This design was run with modified .lib files in place of the original ASAP7 PDK's. Gate delays, capacitances and power were changed (see the excerpt below), so these are not the results of the original ASAP7. The PDK's .lef, .gds and wire RC files are unchanged.

### src/rtl/wisc_pkg.sv
// Shared WISC constants: opcodes, branch condition codes, flag bit
// indices and the per-opcode flag write mask.
package wisc_pkg;

  localparam logic [3:0] OP_ADD    = 4'h0;
  localparam logic [3:0] OP_SUB    = 4'h1;
  localparam logic [3:0] OP_XOR    = 4'h2;
  localparam logic [3:0] OP_RED    = 4'h3;
  localparam logic [3:0] OP_SLL    = 4'h4;
  localparam logic [3:0] OP_SRA    = 4'h5;
  localparam logic [3:0] OP_ROR    = 4'h6;
  localparam logic [3:0] OP_PADDSB = 4'h7;
  localparam logic [3:0] OP_LW     = 4'h8;
  localparam logic [3:0] OP_SW     = 4'h9;
  localparam logic [3:0] OP_LLB    = 4'hA;
  localparam logic [3:0] OP_LHB    = 4'hB;
  localparam logic [3:0] OP_B      = 4'hC;
  localparam logic [3:0] OP_BR     = 4'hD;
  localparam logic [3:0] OP_PCS    = 4'hE;
  localparam logic [3:0] OP_HLT    = 4'hF;

  localparam logic [2:0] CC_NE     = 3'b000;
  localparam logic [2:0] CC_EQ     = 3'b001;
  localparam logic [2:0] CC_GT     = 3'b010;
  localparam logic [2:0] CC_LT     = 3'b011;
  localparam logic [2:0] CC_GTE    = 3'b100;
  localparam logic [2:0] CC_LTE    = 3'b101;
  localparam logic [2:0] CC_OVFL   = 3'b110;
  localparam logic [2:0] CC_UNCOND = 3'b111;

  localparam int FLAG_N = 2;
  localparam int FLAG_V = 1;
  localparam int FLAG_Z = 0;

  function automatic logic [2:0] flag_wmask(
    input logic [3:0] op
  );
    logic [2:0] m;
    m = 3'b000;
    unique case (1'b1)
      (op == OP_ADD),
      (op == OP_SUB):
        m = 3'b111;
      (op == OP_XOR),
      (op == OP_SLL),
      (op == OP_SRA),
      (op == OP_ROR):
        m[FLAG_Z] = 1'b1;
      default:
        m = 3'b000;
    endcase
    return m;
  endfunction

endpackage

### src/rtl/flag_reg_branch_unit_if.sv
// EX flag-writer and decode-branch bundle for the flag/branch unit.
// master = pipeline side, slave = flag_reg_branch_unit.
interface flag_reg_branch_unit_if;

  logic       stall;
  logic       flush;
  logic       ex_valid;
  logic [3:0] ex_opcode;
  logic [2:0] alu_flag;
  logic       br_valid;
  logic [2:0] br_ccc;
  logic [2:0] flag_q;
  logic       br_taken;
  logic       flag_hazard;

  modport master (
    output stall, flush,
    output ex_valid, ex_opcode,
    output alu_flag,
    output br_valid, br_ccc,
    input  flag_q, br_taken,
    input  flag_hazard
  );

  modport slave (
    input  stall, flush,
    input  ex_valid, ex_opcode,
    input  alu_flag,
    input  br_valid, br_ccc,
    output flag_q, br_taken,
    output flag_hazard
  );

endinterface

### src/rtl/branch_cond_eval.sv
// Combinational branch condition check on {N,V,Z}.
// Ports: flags in, ccc in, cond out.
import wisc_pkg::*;

module branch_cond_eval (
  input  logic [2:0] flags,
  input  logic [2:0] ccc,
  output logic       cond
);

  logic n;
  logic v;
  logic z;

  assign n = flags[FLAG_N];
  assign v = flags[FLAG_V];
  assign z = flags[FLAG_Z];

  always_comb begin
    cond = 1'b0;
    unique case (ccc)
      CC_NE:     cond = ~z;
      CC_EQ:     cond = z;
      CC_GT:     cond = ~z & ~n;
      CC_LT:     cond = n;
      CC_GTE:    cond = z | ~n;
      CC_LTE:    cond = n | z;
      CC_OVFL:   cond = v;
      CC_UNCOND: cond = 1'b1;
      default:   cond = 1'b0;
    endcase
  end

endmodule

### src/rtl/flag_reg_branch_unit.sv
// N/V/Z flag register with branch resolve and flag hazard detect.
// Ports: clk, rst (sync high), bus (slave modport of the unit bundle).
import wisc_pkg::*;

module flag_reg_branch_unit #(
  parameter int BYPASS = 0
) (
  input  logic                       clk,
  input  logic                       rst,
  flag_reg_branch_unit_if.slave      bus
);

  localparam bit BP = (BYPASS != 0);

  logic [2:0] flag_r;
  logic [2:0] mask;
  logic [2:0] flag_nxt;
  logic [2:0] flag_eff;
  logic       has_mask;
  logic       we;
  logic       hazard;
  logic       cond;

  // Gate with ex_valid so garbage opcodes in an empty EX are ignored.
  assign mask = bus.ex_valid ?
    flag_wmask(bus.ex_opcode) : 3'b000;
  assign has_mask = |mask;

  assign we = bus.ex_valid & ~bus.stall
            & ~bus.flush & has_mask;

  assign flag_nxt = (bus.alu_flag & mask)
                  | (flag_r & ~mask);

  always_ff @(posedge clk) begin
    if (rst)
      flag_r <= 3'b000;
    else if (we)
      flag_r <= flag_nxt;
  end

  assign flag_eff = (BP && we) ? flag_nxt : flag_r;

  // Conservative: any in-flight flag writer blocks a
  // conditional branch, whichever bits it touches.
  assign hazard = !BP && bus.br_valid
                && bus.ex_valid && !bus.flush
                && has_mask
                && (bus.br_ccc != CC_UNCOND);

  branch_cond_eval u_cond (
    .flags (flag_eff),
    .ccc   (bus.br_ccc),
    .cond  (cond)
  );

  assign bus.flag_q      = flag_r;
  assign bus.flag_hazard = hazard;
  assign bus.br_taken    = bus.br_valid
                         & ~hazard & cond;

endmodule

### src/flat_wrapper.sv
// flat-port wrapper written by rule: the top's interface ports become plain ports
module flag_reg_branch_unit_flat 
#(
  parameter int BYPASS = 0
)
  (clk, rst, bus_stall, bus_flush, bus_ex_valid, bus_ex_opcode, bus_alu_flag, bus_br_valid, bus_br_ccc, bus_flag_q, bus_br_taken, bus_flag_hazard);
  flag_reg_branch_unit_if bus_i ();
  input  logic clk;
  input  logic rst;
  input wire logic [$bits(bus_i.stall)-1:0] bus_stall;
  input wire logic [$bits(bus_i.flush)-1:0] bus_flush;
  input wire logic [$bits(bus_i.ex_valid)-1:0] bus_ex_valid;
  input wire logic [$bits(bus_i.ex_opcode)-1:0] bus_ex_opcode;
  input wire logic [$bits(bus_i.alu_flag)-1:0] bus_alu_flag;
  input wire logic [$bits(bus_i.br_valid)-1:0] bus_br_valid;
  input wire logic [$bits(bus_i.br_ccc)-1:0] bus_br_ccc;
  output wire logic [$bits(bus_i.flag_q)-1:0] bus_flag_q;
  output wire logic [$bits(bus_i.br_taken)-1:0] bus_br_taken;
  output wire logic [$bits(bus_i.flag_hazard)-1:0] bus_flag_hazard;
  assign bus_i.stall = bus_stall;
  assign bus_i.flush = bus_flush;
  assign bus_i.ex_valid = bus_ex_valid;
  assign bus_i.ex_opcode = bus_ex_opcode;
  assign bus_i.alu_flag = bus_alu_flag;
  assign bus_i.br_valid = bus_br_valid;
  assign bus_i.br_ccc = bus_br_ccc;
  assign bus_flag_q = bus_i.flag_q;
  assign bus_br_taken = bus_i.br_taken;
  assign bus_flag_hazard = bus_i.flag_hazard;
  flag_reg_branch_unit #(.BYPASS(BYPASS)) u_core (.clk(clk), .rst(rst), .bus(bus_i));
endmodule
### config.mk
export PLATFORM = asap7
export DESIGN_NAME = flag_reg_branch_unit_flat
export DESIGN_NICKNAME = d
export VERILOG_FILES = /design/src/rtl/wisc_pkg.sv /design/src/rtl/flag_reg_branch_unit_if.sv /design/src/rtl/branch_cond_eval.sv /design/src/rtl/flag_reg_branch_unit.sv /design/src/flat_wrapper.sv
export SDC_FILE = /design/constraint.sdc
export NUM_CORES = 1
export LEC_CHECK = 0
export BUFFER_PORTS_ARGS = -buffer_cell BUFx4_ASAP7_75t_R
export CAP_MARGIN = 20
export CELL_PAD_IN_SITES_DETAIL_PLACEMENT = 1
export CELL_PAD_IN_SITES_GLOBAL_PLACEMENT = 2
export CORE_UTILIZATION = 18
export CORNER = TC
export DETAILED_ROUTE_END_ITERATION = 16
export GPL_TIMING_DRIVEN = 0
export HOLD_SLACK_MARGIN = 12.0
export PLACE_DENSITY = 0.74
export SLEW_MARGIN = 30
export SYNTH_ARGS = -nofsm -noshare
export SYNTH_HDL_FRONTEND = slang
export SYNTH_SLANG_ARGS = --single-unit
export TC_NLDM_LIB_FILES = /design/modified/asap7sc7p5t_AO_RVT_TT_nldm_211120.lib /design/modified/asap7sc7p5t_INVBUF_RVT_TT_nldm_220122.lib /design/modified/asap7sc7p5t_OA_RVT_TT_nldm_211120.lib /design/modified/asap7sc7p5t_SIMPLE_RVT_TT_nldm_211120.lib /design/modified/asap7sc7p5t_SEQ_RVT_TT_nldm_220123.lib
export TNS_END_PERCENT = 30
### constraint.sdc
# times in ps, capacitances in fF
create_clock -name clk -period 130 [get_ports clk]
set_input_delay 19.5 -clock clk [delete_from_list [all_inputs] [get_ports clk]]
set_output_delay 19.5 -clock clk [all_outputs]
set_load 10 [all_outputs]
### asap7_excerpts/config.mk
# Some lines of asap7/config.mk
# The design's config.mk overrides what is set with ?=.
export DONT_USE_CELLS          = *x1p*_ASAP7* *xp*_ASAP7*
export DONT_USE_CELLS          += SDF* ICG*
export IO_PLACER_H             ?= M4
export IO_PLACER_V             ?= M5
export MIN_ROUTING_LAYER       ?= M2
export MIN_CLK_ROUTING_LAYER   ?= M4
export MAX_ROUTING_LAYER       ?= M7
### asap7_excerpts/tech.lef
# Some lines of asap7/lef/asap7_tech_1x_201209.lef
LAYER M1
  TYPE ROUTING ;
  DIRECTION VERTICAL ;
  PITCH 0.036 ;
  WIDTH 0.018 ;
END M1
LAYER M2
  TYPE ROUTING ;
  DIRECTION HORIZONTAL ;
  WIDTH 0.018 ;
  PITCH 0.045 0.036 ;
END M2
LAYER M3
  TYPE ROUTING ;
  DIRECTION VERTICAL ;
  PITCH 0.036 ;
  WIDTH 0.018 ;
END M3
LAYER M4
  TYPE ROUTING ;
  DIRECTION HORIZONTAL ;
  PITCH 0.048 ;
  WIDTH 0.024 ;
END M4
LAYER M5
  TYPE ROUTING ;
  DIRECTION VERTICAL ;
  PITCH 0.048 ;
  WIDTH 0.024 ;
END M5
LAYER M6
  TYPE ROUTING ;
  DIRECTION HORIZONTAL ;
  PITCH 0.064 ;
  WIDTH 0.032 ;
END M6
LAYER M7
  TYPE ROUTING ;
  DIRECTION VERTICAL ;
  PITCH 0.064 ;
  WIDTH 0.032 ;
  TYPE ROUTING ;
  DIRECTION VERTICAL ;
END M7
# Some lines of asap7/lef/asap7sc7p5t_28_R_1x_220121a.lef
SITE asap7sc7p5t
  CLASS CORE ;
  SIZE 0.054 BY 0.270 ;
END asap7sc7p5t
### asap7_excerpts/setRC.tcl
# Some lines of asap7/setRC.tcl
# kohm/um and fF/um, for estimates until the routed wires are extracted.
set_layer_rc -layer M2 -resistance 4.62311E-02 -capacitance 1.84542E-01
set_layer_rc -layer M3 -resistance 3.63251E-02 -capacitance 1.53955E-01
set_layer_rc -layer M4 -resistance 2.03083E-02 -capacitance 1.89434E-01
set_layer_rc -layer M5 -resistance 1.93005E-02 -capacitance 1.71593E-01
set_layer_rc -layer M6 -resistance 1.18619E-02 -capacitance 1.76146E-01
set_layer_rc -layer M7 -resistance 1.25311E-02 -capacitance 1.47030E-01
set_wire_rc -signal -resistance 3.23151E-02 -capacitance 1.73323E-01
set_wire_rc -clock -resistance 5.13971E-02 -capacitance 1.44549E-01
### asap7_excerpts/modified/cells.lib
/* modified .lib (not the original values) */
/* Excerpt of the modified library that the flow read. Cells: for some kinds of gate, the type with
   the most total area after synthesis of run 1. It also covers part of the worst setup path after
   layout of run 1. Delay tables are given for some arcs of that path, cut to the rows and columns
   near its slews and loads. Where several tables fit an arc's edges, the slowest sets its delay;
   tables that set no delay on this path are left out. Further tables are examples, with their first
   few index points only. Units and nominal conditions, the same in each file, are given once. Other
   cells, attributes and tables are omitted. */
/* /design/modified/asap7sc7p5t_AO_RVT_TT_nldm_211120.lib (modified) */
library (asap7sc7p5t_AO_RVT_TT_nldm_211120) {
  delay_model : table_lookup;
  capacitive_load_unit (1,ff);
  leakage_power_unit : "1pW";
  time_unit : "1ps";
  voltage_unit : "1V";
  nom_voltage : 0.7;
  lu_table_template (delay_template_7x7_x1) {
    variable_1 : input_net_transition;
    variable_2 : total_output_net_capacitance;
  }
  cell (AO21x1_ASAP7_75t_R) {
    area : 0.08748;
    leakage_power () {
      value : 88.5731;
    }
    pin (Y) {
      direction : output;
      function : "(A1 * A2) + (B)";
      timing () {
        related_pin : "A1";
        timing_sense : positive_unate;
        timing_type : combinational;
        cell_rise (delay_template_7x7_x1) {
          index_1 ("5, 10");
          index_2 ("0.72, 1.44, 2.88");
          values ( \
            "12.4531, 14.8973, 19.3387", \
            "13.2806, 15.7236, 20.1609" \
          );
        }
      }
    }
    pin (A1) {
      direction : input;
      capacitance : 0.639429;
    }
    pin (A2) {
      direction : input;
      capacitance : 0.655523;
    }
    pin (B) {
      direction : input;
      capacitance : 0.656348;
    }
  }
}
/* /design/modified/asap7sc7p5t_INVBUF_RVT_TT_nldm_220122.lib (modified) */
library (asap7sc7p5t_INVBUF_RVT_TT_nldm_211120) {
  lu_table_template (delay_template_7x7_x1) {
    variable_1 : input_net_transition;
    variable_2 : total_output_net_capacitance;
  }
  power_lut_template (power_template_7x7_x1) {
    variable_1 : input_transition_time;
    variable_2 : total_output_net_capacitance;
  }
  cell (BUFx2_ASAP7_75t_R) {
    area : 0.0729;
    leakage_power () {
      value : 90.0412;
    }
    pin (Y) {
      direction : output;
      function : "A";
    }
    pin (A) {
      direction : input;
      capacitance : 0.416738;
    }
  }
  cell (BUFx6f_ASAP7_75t_R) {
    area : 0.1458;
    pin (Y) {
      direction : output;
      function : "A";
      timing () {
        related_pin : "A";
        timing_sense : positive_unate;
        timing_type : combinational;
        cell_rise (delay_template_7x7_x1) {
          index_1 ("5, 10");
          index_2 ("5.76, 11.52");
          values ( \
            "11.1218, 13.8859", \
            "12.2437, 15.0117" \
          );
        }
      }
    }
    pin (A) {
      direction : input;
      capacitance : 0.938239;
    }
  }
  cell (INVx1_ASAP7_75t_R) {
    area : 0.04374;
    leakage_power () {
      value : 23.533;
    }
    pin (Y) {
      direction : output;
      function : "!A";
      internal_power () {
        related_pin : "A";
        rise_power (power_template_7x7_x1) {
          index_1 ("5, 10");
          index_2 ("0.72, 1.44");
          values ( \
            "0.138597, 0.142223", \
            "0.13251, 0.135931" \
          );
        }
      }
    }
    pin (A) {
      direction : input;
      capacitance : 0.669522;
    }
  }
  cell (INVx3_ASAP7_75t_R) {
    area : 0.0729;
    pin (Y) {
      direction : output;
      function : "!A";
      timing () {
        related_pin : "A";
        timing_sense : negative_unate;
        timing_type : combinational;
        cell_rise (delay_template_7x7_x1) {
          index_1 ("10, 20, 40");
          index_2 ("1.44, 2.88");
          values ( \
            "5.2856, 6.83479", \
            "7.01744, 9.0815", \
            "9.33919, 12.2994" \
          );
        }
      }
    }
    pin (A) {
      direction : input;
      capacitance : 1.90821;
    }
  }
}
/* /design/modified/asap7sc7p5t_OA_RVT_TT_nldm_211120.lib (modified) */
library (asap7sc7p5t_OA_RVT_TT_nldm_211120) {
  lu_table_template (delay_template_7x7_x1) {
    variable_1 : input_net_transition;
    variable_2 : total_output_net_capacitance;
  }
  power_lut_template (power_template_7x7_x1) {
    variable_1 : input_transition_time;
    variable_2 : total_output_net_capacitance;
  }
  cell (OA21x2_ASAP7_75t_R) {
    area : 0.10206;
    leakage_power () {
      value : 136.923;
    }
    pin (Y) {
      direction : output;
      function : "(A1 * B) + (A2 * B)";
      timing () {
        related_pin : "B";
        timing_sense : positive_unate;
        timing_type : combinational;
        when : "(A1 * !A2)";
        cell_rise (delay_template_7x7_x1) {
          index_1 ("10, 20");
          index_2 ("1.44, 2.88");
          values ( \
            "14.225, 16.5042", \
            "15.6441, 17.9196" \
          );
        }
      }
      internal_power () {
        related_pin : "B";
        when : "(!A1 * A2)";
        rise_power (power_template_7x7_x1) {
          index_1 ("5, 10, 20");
          index_2 ("1.44, 2.88, 5.76");
          values ( \
            "0.202526, 0.212313, 0.222242", \
            "0.198208, 0.2077, 0.217883", \
            "0.193329, 0.197723, 0.208783" \
          );
        }
      }
    }
    pin (A1) {
      direction : input;
      capacitance : 0.610152;
    }
    pin (A2) {
      direction : input;
      capacitance : 0.64338;
    }
    pin (B) {
      direction : input;
      capacitance : 0.629919;
    }
  }
}
/* /design/modified/asap7sc7p5t_SIMPLE_RVT_TT_nldm_211120.lib (modified) */
library (asap7sc7p5t_SIMPLE_RVT_TT_nldm_211120) {
  lu_table_template (delay_template_7x7_x1) {
    variable_1 : input_net_transition;
    variable_2 : total_output_net_capacitance;
  }
  cell (AND2x4_ASAP7_75t_R) {
    area : 0.1458;
    leakage_power () {
      value : 137.804;
    }
    pin (Y) {
      direction : output;
      function : "(A * B)";
    }
    pin (A) {
      direction : input;
      capacitance : 0.848941;
    }
    pin (B) {
      direction : input;
      capacitance : 0.818726;
    }
  }
  cell (AND4x1_ASAP7_75t_R) {
    area : 0.10206;
    pin (Y) {
      direction : output;
      function : "(A * B * C * D)";
      timing () {
        related_pin : "A";
        timing_sense : positive_unate;
        timing_type : combinational;
        cell_rise (delay_template_7x7_x1) {
          index_1 ("5, 10");
          index_2 ("0.72, 1.44");
          values ( \
            "20.3405, 23.5264", \
            "21.2123, 24.4255" \
          );
        }
      }
    }
    pin (A) {
      direction : input;
      capacitance : 0.493535;
    }
    pin (B) {
      direction : input;
      capacitance : 0.458592;
    }
    pin (C) {
      direction : input;
      capacitance : 0.455922;
    }
    pin (D) {
      direction : input;
      capacitance : 0.471257;
    }
  }
  cell (MAJx2_ASAP7_75t_R) {
    area : 0.13122;
    leakage_power () {
      value : 157.313;
    }
    pin (Y) {
      direction : output;
      function : "(A * B) + (A * C) + (B * C)";
      timing () {
        related_pin : "A";
        timing_sense : positive_unate;
        timing_type : combinational;
        when : "(!B * C)";
        cell_rise (delay_template_7x7_x1) {
          index_1 ("5, 10");
          index_2 ("1.44, 2.88, 5.76");
          values ( \
            "15.9253, 18.6088, 23.2463", \
            "16.9985, 19.6859, 24.3181" \
          );
        }
      }
    }
    pin (A) {
      direction : input;
      capacitance : 0.693237;
    }
    pin (B) {
      direction : input;
      capacitance : 1.30814;
    }
    pin (C) {
      direction : input;
      capacitance : 1.11245;
    }
  }
  cell (NAND2x1_ASAP7_75t_R) {
    area : 0.08748;
    leakage_power () {
      value : 50.1795;
    }
    pin (Y) {
      direction : output;
      function : "(!A) + (!B)";
      timing () {
        related_pin : "A";
        timing_sense : negative_unate;
        timing_type : combinational;
        cell_rise (delay_template_7x7_x1) {
          index_1 ("5, 10");
          index_2 ("0.72, 1.44");
          values ( \
            "7.99037, 10.2728", \
            "9.31123, 11.6686" \
          );
        }
      }
    }
    pin (A) {
      direction : input;
      capacitance : 0.881263;
    }
    pin (B) {
      direction : input;
      capacitance : 0.881395;
    }
  }
  cell (NOR2x1_ASAP7_75t_R) {
    area : 0.08748;
    leakage_power () {
      value : 37.7489;
    }
    pin (Y) {
      direction : output;
      function : "(!A * !B)";
      timing () {
        related_pin : "A";
        timing_sense : negative_unate;
        timing_type : combinational;
        cell_rise (delay_template_7x7_x1) {
          index_1 ("5, 10, 20");
          index_2 ("0.72, 1.44, 2.88");
          values ( \
            "8.83134, 11.501, 16.7604", \
            "10.2621, 12.9529, 18.2395", \
            "12.5337, 15.5278, 20.8429" \
          );
        }
      }
    }
    pin (A) {
      direction : input;
      capacitance : 1.12152;
    }
    pin (B) {
      direction : input;
      capacitance : 1.13924;
    }
  }
  cell (OR3x1_ASAP7_75t_R) {
    area : 0.08748;
    leakage_power () {
      value : 60.2598;
    }
    pin (Y) {
      direction : output;
      function : "(A) + (B) + (C)";
      timing () {
        related_pin : "B";
        timing_sense : positive_unate;
        timing_type : combinational;
        cell_rise (delay_template_7x7_x1) {
          index_1 ("5, 10");
          index_2 ("0.72, 1.44");
          values ( \
            "7.60925, 9.29984", \
            "8.5602, 10.2479" \
          );
        }
      }
    }
    pin (A) {
      direction : input;
      capacitance : 0.508698;
    }
    pin (B) {
      direction : input;
      capacitance : 0.475633;
    }
    pin (C) {
      direction : input;
      capacitance : 0.475879;
    }
  }
}
/* /design/modified/asap7sc7p5t_SEQ_RVT_TT_nldm_220123.lib (modified) */
library (asap7sc7p5t_SEQ_RVT_TT_nldm_220123) {
  lu_table_template (delay_template_7x7) {
    variable_1 : input_net_transition;
    variable_2 : total_output_net_capacitance;
  }
  power_lut_template (passive_power_template_7x1) {
    variable_1 : input_transition_time;
  }
  cell (DFFHQNx1_ASAP7_75t_R) {
    area : 0.2916;
    leakage_power () {
      value : 114.868;
    }
    pin (QN) {
      direction : output;
      function : "IQN";
      timing () {
        related_pin : "CLK";
        timing_sense : non_unate;
        timing_type : rising_edge;
        cell_fall (delay_template_7x7) {
          index_1 ("5, 10, 20");
          index_2 ("1.44, 2.88, 5.76");
          values ( \
            "43.541, 50.6926, 61.3792", \
            "45.0352, 52.1875, 62.8744", \
            "47.8499, 55.0007, 65.6903" \
          );
        }
      }
    }
    pin (CLK) {
      direction : input;
      capacitance : 0.365547;
      internal_power () {
        when : "(!D * !QN)";
        fall_power (passive_power_template_7x1) {
          index_1 ("5, 10");
          values ( \
            "0.688604, 0.684486" \
          );
        }
      }
    }
    pin (D) {
      direction : input;
      capacitance : 0.430293;
    }
    ff (IQN,IQNN) {
      clocked_on : "CLK";
      next_state : "!D";
    }
  }
}
# results with the modified .lib
# Cells and area after synthesis of run 1, for the excerpt's cell types

Instances and area:

| library cell                 | count | area of all instances (µm²) |
|---|---|---|
| DFFHQNx1                     | 3     | 0.875 |
| INVx1                        | 10    | 0.437 |
| OA21x2                       | 3     | 0.306 |
| NAND2x1                      | 3     | 0.262 |
| OR3x1                        | 3     | 0.262 |
| NOR2x1                       | 2     | 0.175 |
| AND2x4                       | 1     | 0.146 |
| BUFx2                        | 2     | 0.146 |
| MAJx2                        | 1     | 0.131 |
| AND4x1                       | 1     | 0.102 |
| AO21x1                       | 1     | 0.087 |
| types not in the excerpt (5) | 8     | 0.875 |
| total                        | 38    | 3.805 |

# Slew, load and delay along the final worst setup path of run 1

Extracted parasitics: loads include the wires, and delays are computed at the effective capacitance, not at the whole load.

Kind: register to output
Clock arrival at the launching flip-flop: 20.6 ps

Arc by arc:

| library cell | arc       | edges        | wire delay to the input (ps) | input transition (ps) | load (fF) | cell delay (ps) |
|---|---|---|---|---|---|---|
| DFFHQNx1     | CLK -> QN | rise -> fall | 0.0                          | 5.6                   | 2.47      | 48.8 |
| INVx3        | A -> Y    | fall -> rise | 0.1                          | 28.1                  | 1.43      | 7.9 |
| MAJx2        | A -> Y    | rise -> rise | 0.1                          | 8.6                   | 0.51      | 14.9 |
| OR3x1        | B -> Y    | rise -> rise | 0.0                          | 6.2                   | 0.68      | 7.7 |
| AND4x1       | A -> Y    | rise -> rise | 0.1                          | 5.2                   | 0.68      | 20.2 |
| OA21x2       | B -> Y    | rise -> rise | 0.1                          | 10.8                  | 0.98      | 13.6 |
| BUFx6f       | A -> Y    | rise -> rise | 0.0                          | 6.3                   | 10.16     | 13.0 |

Arrival: 148.1 ps
Required time: 110.5 ps
Path slack: -37.6 ps

# results with the modified .lib
==> results.md, run 1 <==
- Cell Count Post-Placement: between 80 and 90
- CTS Buf Count: 3
- Leak: 4.73 nW
- Fmax: 5970 MHz
- Min Tclk post-route: roughly 170 ps
- RSZ-0062 raised after global routing: true
- Synth Cell Area: 3.81 um2
- Die Ht: between 6 and 7 um
- Via count: 395
- Register-to-register setup slack: 22 ps
- #FFs+latches synth: 3
- Least-Margin Pin Slew: 29.2 ps
- Setup-failing EPs final: 1
- H-tree levels: 1
- Final worst slack: -37.6 ps
- IO buf count: 18
- Worst path arrival time: between 100 and 150 ps
- P per Cell Area: roughly 17,000 nW/um2
- Pin count of the biggest net entering global routing: 8
- Post-DP Area: about 6.6 um2
- I/O pin cnt: 21
- Area grow syn2layout: 93.5%
- Pre-CTS setup slack: -32.4 ps
- Clock transition at path regs: 6 ps
- R2R Path End: u_core.bus.flag_q[2]$_SDFFE_PP0P_
- Area of the die: 43.5 um2
- Initial Util: 19.4%
- Hold depth: 3
- Mean post-synth cell area: between 0.1 and 0.15 um2
- Design area: between 7 and 8 um2
- Clk sinks: 3
- Post-Syn Nets: 54
- Detailed Place HPWL: approximately 84 um
- CTS Root Cell: BUFx2
- Drt drc: 0
- Hold Fails Final Rpt: 0
- Max Cap Viol: 0
- Crit start category: flip-flop
- Die W: 6.60 um
- 1st-iter DRT viols: 8
- Critical Path End Type: output pin
- Post-synth cell types: 16
- Worst r2r path cells: 4
- Largest register FFs: 3
- ANT cells: 0
- Avg Vias per Cell: 4.11
- Reg-to-reg startpoint: u_core.bus.flag_q[2]$_SDFFE_PP0P_
- CP startpoint: u_core.bus.flag_q[2]$_SDFFE_PP0P_
- All-Layer GR Usage: 3.20%
- Vias in the first global route: 454
- CORE AREA: slightly below 20 um2
- Slew Viols, Final: 0
- Violated checks: setup timing
- Routed Antenna Nets: 0
- Rel. slew slack: 90.9%
- # nets final: 81
- Share of cells above drive strength 1: around 63%
- Synth Warn #: 1
- Worst skew pair latency: 20 ps
- Final Util: 37.6%
- CTS tree: done
- Required time worst endpoint: 111 ps
- CP max FO: 2
- Grt ovf: 0
- Clock skew: 0 ps
- RePlAce Congestion: 0.471
- First-pass GRT wire length: approximately 170 um
- Std-Cell Rows: 16
- Classification of the worst setup path: flip-flop to output pin
- Status: complete, but fails checks
- Hold Crit Class: primary input to flip-flop
- Post-Route WL: 96 um
- Max clock buf depth: 2
- Avg WL per Cell: 1.00 um
- Worst Setup EP: bus_br_taken
- Post-CTS Hold Fix Bufs: 0
- Total Power: 0.125 mW
- Sequential area share after synthesis: 23.0%
- Peak VDD IR: 2.71 mV
- Setup total negative slack: -37.6 ps
- Pre-antenna DRT Iters: 2
- Hold WS: between 15 and 20 ps
- Non-Filler Instances: 96
- Period Utilization, post-route: 129%
- Post-Syn Instances: 38
cells in the final DEF (no fill, tap or decap), types with 2 or more instances in the layout:
cell type  synthesis  routed
OR4x1              2       2
OA211x2            2       2
BUFx3              0       4
OR2x2              2       2
INVx1             10       8
OA21x2             3       3
BUFx6f             0       2
BUFx2              2       6
DFFHQNx1           3       3
BUFx4              0      15
NAND2x1            3       3
OR3x1              3       3
NOR2x1             2       2
cells in the mapped netlist:
cell / n / share of area (%)
DFFHQNx1: 3 / 23
OR4x1: 2 / 5.4
NAND2x1: 3 / 6.9
AND3x1: 1 / 2.3
INVx1: 10 / 11
BUFx2: 2 / 3.8
OA222x2: 1 / 4.6
MAJx2: 1 / 3.4
AND4x1: 1 / 2.7
AO21x1: 1 / 2.3
AND2x4: 1 / 3.8
OA211x2: 2 / 6.1
OR3x1: 3 / 6.9
OR2x2: 2 / 4.6
NOR2x1: 2 / 4.6
OA21x2: 3 / 8.0
timing repair:
item,4_1_cts,5_1_grt
resized for setup,4,1
pin swaps,2,0
setup buffers,3,1
setup endpoints to repair,2,2
per-layer routing:
| layer | share of wire (%) | up-vias | global-route usage, % | wire (um) |
|---|---|---|---|---|
| M3 | 40 | 25 | 5.39 | 38 |
| M4 | 10 | 9 | 2.48 | 10 |
| M1 | - | 176 | - | - |
| M7 | 0 | - | 0 | 0 |
| M2 | 40 | 185 | 5.64 | 38 |
| M6 | 0 | 0 | 0 | 0 |
| M5 | 8.3 | 0 | 2.54 | 8 |
worst min-delay path by stage:
stage / start / endpoint / slack (ps)
after floorplan: rst / u_core.bus.flag_q[1]$_SDFFE_PP0P_ / 24
after global placement: rst / u_core.bus.flag_q[1]$_SDFFE_PP0P_ / 40
after detailed placement: rst / u_core.bus.flag_q[1]$_SDFFE_PP0P_ / 40
after CTS: rst / u_core.bus.flag_q[1]$_SDFFE_PP0P_ / 18
after global routing: rst / u_core.bus.flag_q[1]$_SDFFE_PP0P_ / 18
final: rst / u_core.bus.flag_q[1]$_SDFFE_PP0P_ / 18
final cells by class:
class | count | area [um2]
fillers | 147 | 12.2
multi-input cells | 23 | 2.35
repair buffers | 22 | 2.29
well taps | 32 | 0.933
flip-flops and latches | 3 | 0.875
inverters | 10 | 0.481
clock buffers | 4 | 0.292
plain buffers | 2 | 0.146
worst max-delay path, cell delays in order, from the launching register on:
cell and delay [ps]:
DFFHQNx1 49, INVx3 8, MAJx2 15, OR3x1 8, AND4x1 20, OA21x2 14, BUFx6f 13
kinds of logic (layout without fill, tap and decap cells):
kind of cell             count (synthesis)  count (layout)  share of synthesized area [%]
adder cells (fa/ha/maj)                  1               1                           3.45
flip-flops                               3               3                           23.0
buffers and inverters                   12              38                           15.3
AO/OA/AOI/OAI                            7               7                           21.1
AND/OR/NAND/NOR                         15              15                           37.2
report_power, final:
part | leakage [nW] | switching [mW] | total (mW) | internal [mW]
Sequential | 0.329 | 0.000321 | 0.0347 | 0.0343
Clock | 0.180 | 0.0118 | 0.0512 | 0.0395
Combinational | 4.22 | 0.0143 | 0.0390 | 0.0247
No activity file was read; power rests on OpenSTA's default activity.
==> inputs of run 2 (changes only) <==
==> constraint.sdc (replaced) <==
# times in ps, capacitances in fF
create_clock -name clk -period 140 [get_ports clk]
set_input_delay 21 -clock clk [delete_from_list [all_inputs] [get_ports clk]]
set_output_delay 21 -clock clk [all_outputs]
set_load 10 [all_outputs]
# results with the modified .lib
==> run 2 against run 1 <==
Compared with the run above:
- the flow still finishes with violations (setup timing)
- first-iteration DRC count stayed put
- flip-flop and latch count is the same
- largest cell class unchanged
- register-to-register slack improved by 10 ps
- die area is the same
- non-clock buffer count did not move
- cell area down 0.79%
- utilization decreased by 0.30 points
- clock skew is the same
- sequential power fell by 7.2%
- critical endpoint unchanged
- global-route usage did not move
- power fell by 7.3%
==> results.md, run 2 (synthesized netlist as in run 1, its figures left out) <==
- Status: complete, but fails checks
- Violated checks: setup timing
- I/O pin cnt: 21
- Peak VDD IR: 2.51 mV
- Commonest cells after routing, fill and taps aside: 17 x BUFx4, 8 x INVx1, 6 x BUFx2
- Largest register FFs: 3
- Commonest non-fill, non-tap cell in the layout: BUFx4
- Setup-failing EPs final: 1
- Design area: 7.30 um2
- IO buf count: 18
- Critical Path End Type: output pin
- M4 WL: approximately 10 um
- Grt ovf: 0
- Crit path cell chain: INVx3 -> MAJx2 -> OR3x1 -> AND4x1 -> OA21x2 -> BUFx6f
- Crit start category: flip-flop
- Worst path arrival time: between 100 and 150 ps
- Die Ht: 6.60 um
- Required time worst endpoint: between 100 and 150 ps
- Leak: 4.60 nW
- Avg WL per Cell: 1.00 um
- RSZ-0062 raised after global routing: true
- Combinational group share of total power: 31.1%
- Final Util: about 37%
- CTS tree: done
- Least-Margin Pin Slew: 29.2 ps
- CP max FO: 2
- Rel. slew slack: 90.9%
- Final worst slack: -29.1 ps
- Post-DP Area: between 6 and 7 um2
- Clk network pwr share: about two fifths
- Switching share of total power: between 20% and 30%
- Fmax: between 5000 and 6000 MHz
- Classification of the worst setup path: flip-flop to output pin
- Post-Route WL: ~96 um
- Vias in the first global route: 454
- Std-Cell Rows: 16
- Area grow syn2layout: 92.0%
- 1st-iter DRT viols: 8
- Pre-antenna DRT Iters: 2
- Routed M2 length: ~38 um
- Slew Viols, Final: 0
- Hold Fails Final Rpt: 0
- Avg Vias per Cell: 4.11
- P per Cell Area: 15,800 nW/um2
- CTS Root Cell: BUFx2
- Worst skew pair latency: 20 ps
- First-pass GRT wire length: 167 um
- Max clock buf depth: 2
- Pint: 0.0912 mW
- CORE AREA: 19.6 um2
- Seq pwr share: 27.8%
- Routed Antenna Nets: 0
- Pin count of the biggest net entering global routing: 8
- H-tree levels: 1
- Critical path's largest stage delay: 49 ps
- Via count: approximately 400
- Share of cells above drive strength 1: 62.5%
- ANT cells: 0
- Fillers: 148
- Area of the die: between 40 and 50 um2
- RePlAce Congestion: roughly 0.47
- Detailed Place HPWL: 83.9 um
- All-Layer GR Usage: about 3.2%
- Initial Util: 19.4%
- Post-CTS Hold Fix Bufs: 0
- CTS Buf Count: 3
- Hold Crit Class: primary input to flip-flop
- Sw power: 0.0245 mW
- Total Power: 0.116 mW
- Period Utilization, post-route: 121%
- # nets final: 81
- Clock skew: 0 ps
- DR WL M3: between 30 and 40 um
- Min Tclk post-route: 169 ps
- Drt drc: 0
- Critical-path top delay cell: DFFHQNx1
- Clock transition at path regs: 6 ps
- Die W: 6.60 um
- Max Cap Viol: 0
- Hold WS: between 15 and 20 ps
- Clk sinks: 3
run 2: changes by cell type in the layout (fill, tap and decap cells not counted):
cell / before / now
BUFx6f: 2 / 1
BUFx4f: 1 / 0
BUFx4: 15 / 17
run 2: critical path, delay by kind of cell (launching register included):
family / cells / cell delay, ps
adder cells (fa/ha/maj): 1 / 15
AO/OA/AOI/OAI: 1 / 14
buffers and inverters: 2 / 21
AND/OR/NAND/NOR: 2 / 28
flip-flops: 1 / 49
run 2: per-layer routing:
layer,GRT usage (%),part of all wire (%),up-vias
M5,2.54,8.3,0
M3,5.39,40,25
M2,5.64,40,185
M1,-,-,176
M7,0,0,-
M6,0,0,0
M4,2.48,10,9
run 2: timing repair:
item                                    CTS  global route
pin swaps                                 2             0
setup buffers                             3             1
gates resized for setup                   2             0
endpoints found under the setup margin    1             1
run 2: area by class of cell:
type / instances / area [um2] / area share, %
repair buffers: 22 / 2.23 / 30.5
well taps: 32 / 0.933 / 12.8
multi-input cells: 23 / 2.35 / 32.1
inverters: 10 / 0.481 / 6.59
plain buffers: 2 / 0.146 / 2.00
flip-flops and latches: 3 / 0.875 / 12.0
clock buffers: 4 / 0.292 / 3.99
run 2: final timing paths:
kind	start	end	slack, ps	cells after the start
hold / removal	rst	u_core.bus.flag_q[1]$_SDFFE_PP0P_	19	3
hold reg to reg	u_core.bus.flag_q[1]$_SDFFE_PP0P_	u_core.bus.flag_q[1]$_SDFFE_PP0P_	66	3
setup reg to reg	u_core.bus.flag_q[2]$_SDFFE_PP0P_	u_core.bus.flag_q[2]$_SDFFE_PP0P_	32	4
setup / recovery	u_core.bus.flag_q[2]$_SDFFE_PP0P_	bus_br_taken	-29	6
run 2: metrics by stage:
| stage | setup WS [ps] | cells | setup TNS, ps |
|---|---|---|---|
| 4_1_cts | -30.3 | 95 | -30.3 |
| 3_5_place_dp | -23.9 | 88 | -23.9 |
| 5_1_grt | -35.2 | 96 | -35.2 |
| 6_report | -29.1 | 96 | -29.1 |
| 2_1_floorplan | -27.1 | 38 | -27.1 |
| 3_3_place_gp | -23.4 | 88 | -23.4 |
run 2: power groups by stage:
stage,sequential [mW],combinational [mW],clock [mW]
6_report,0.0322,0.0359,0.0476
2_1_floorplan,0.0327,0.0178,0
3_3_place_gp,0.0328,0.0341,0
5_1_grt,0.0322,0.0374,0.0497
4_1_cts,0.0322,0.0361,0.0484
3_5_place_dp,0.0328,0.0342,0
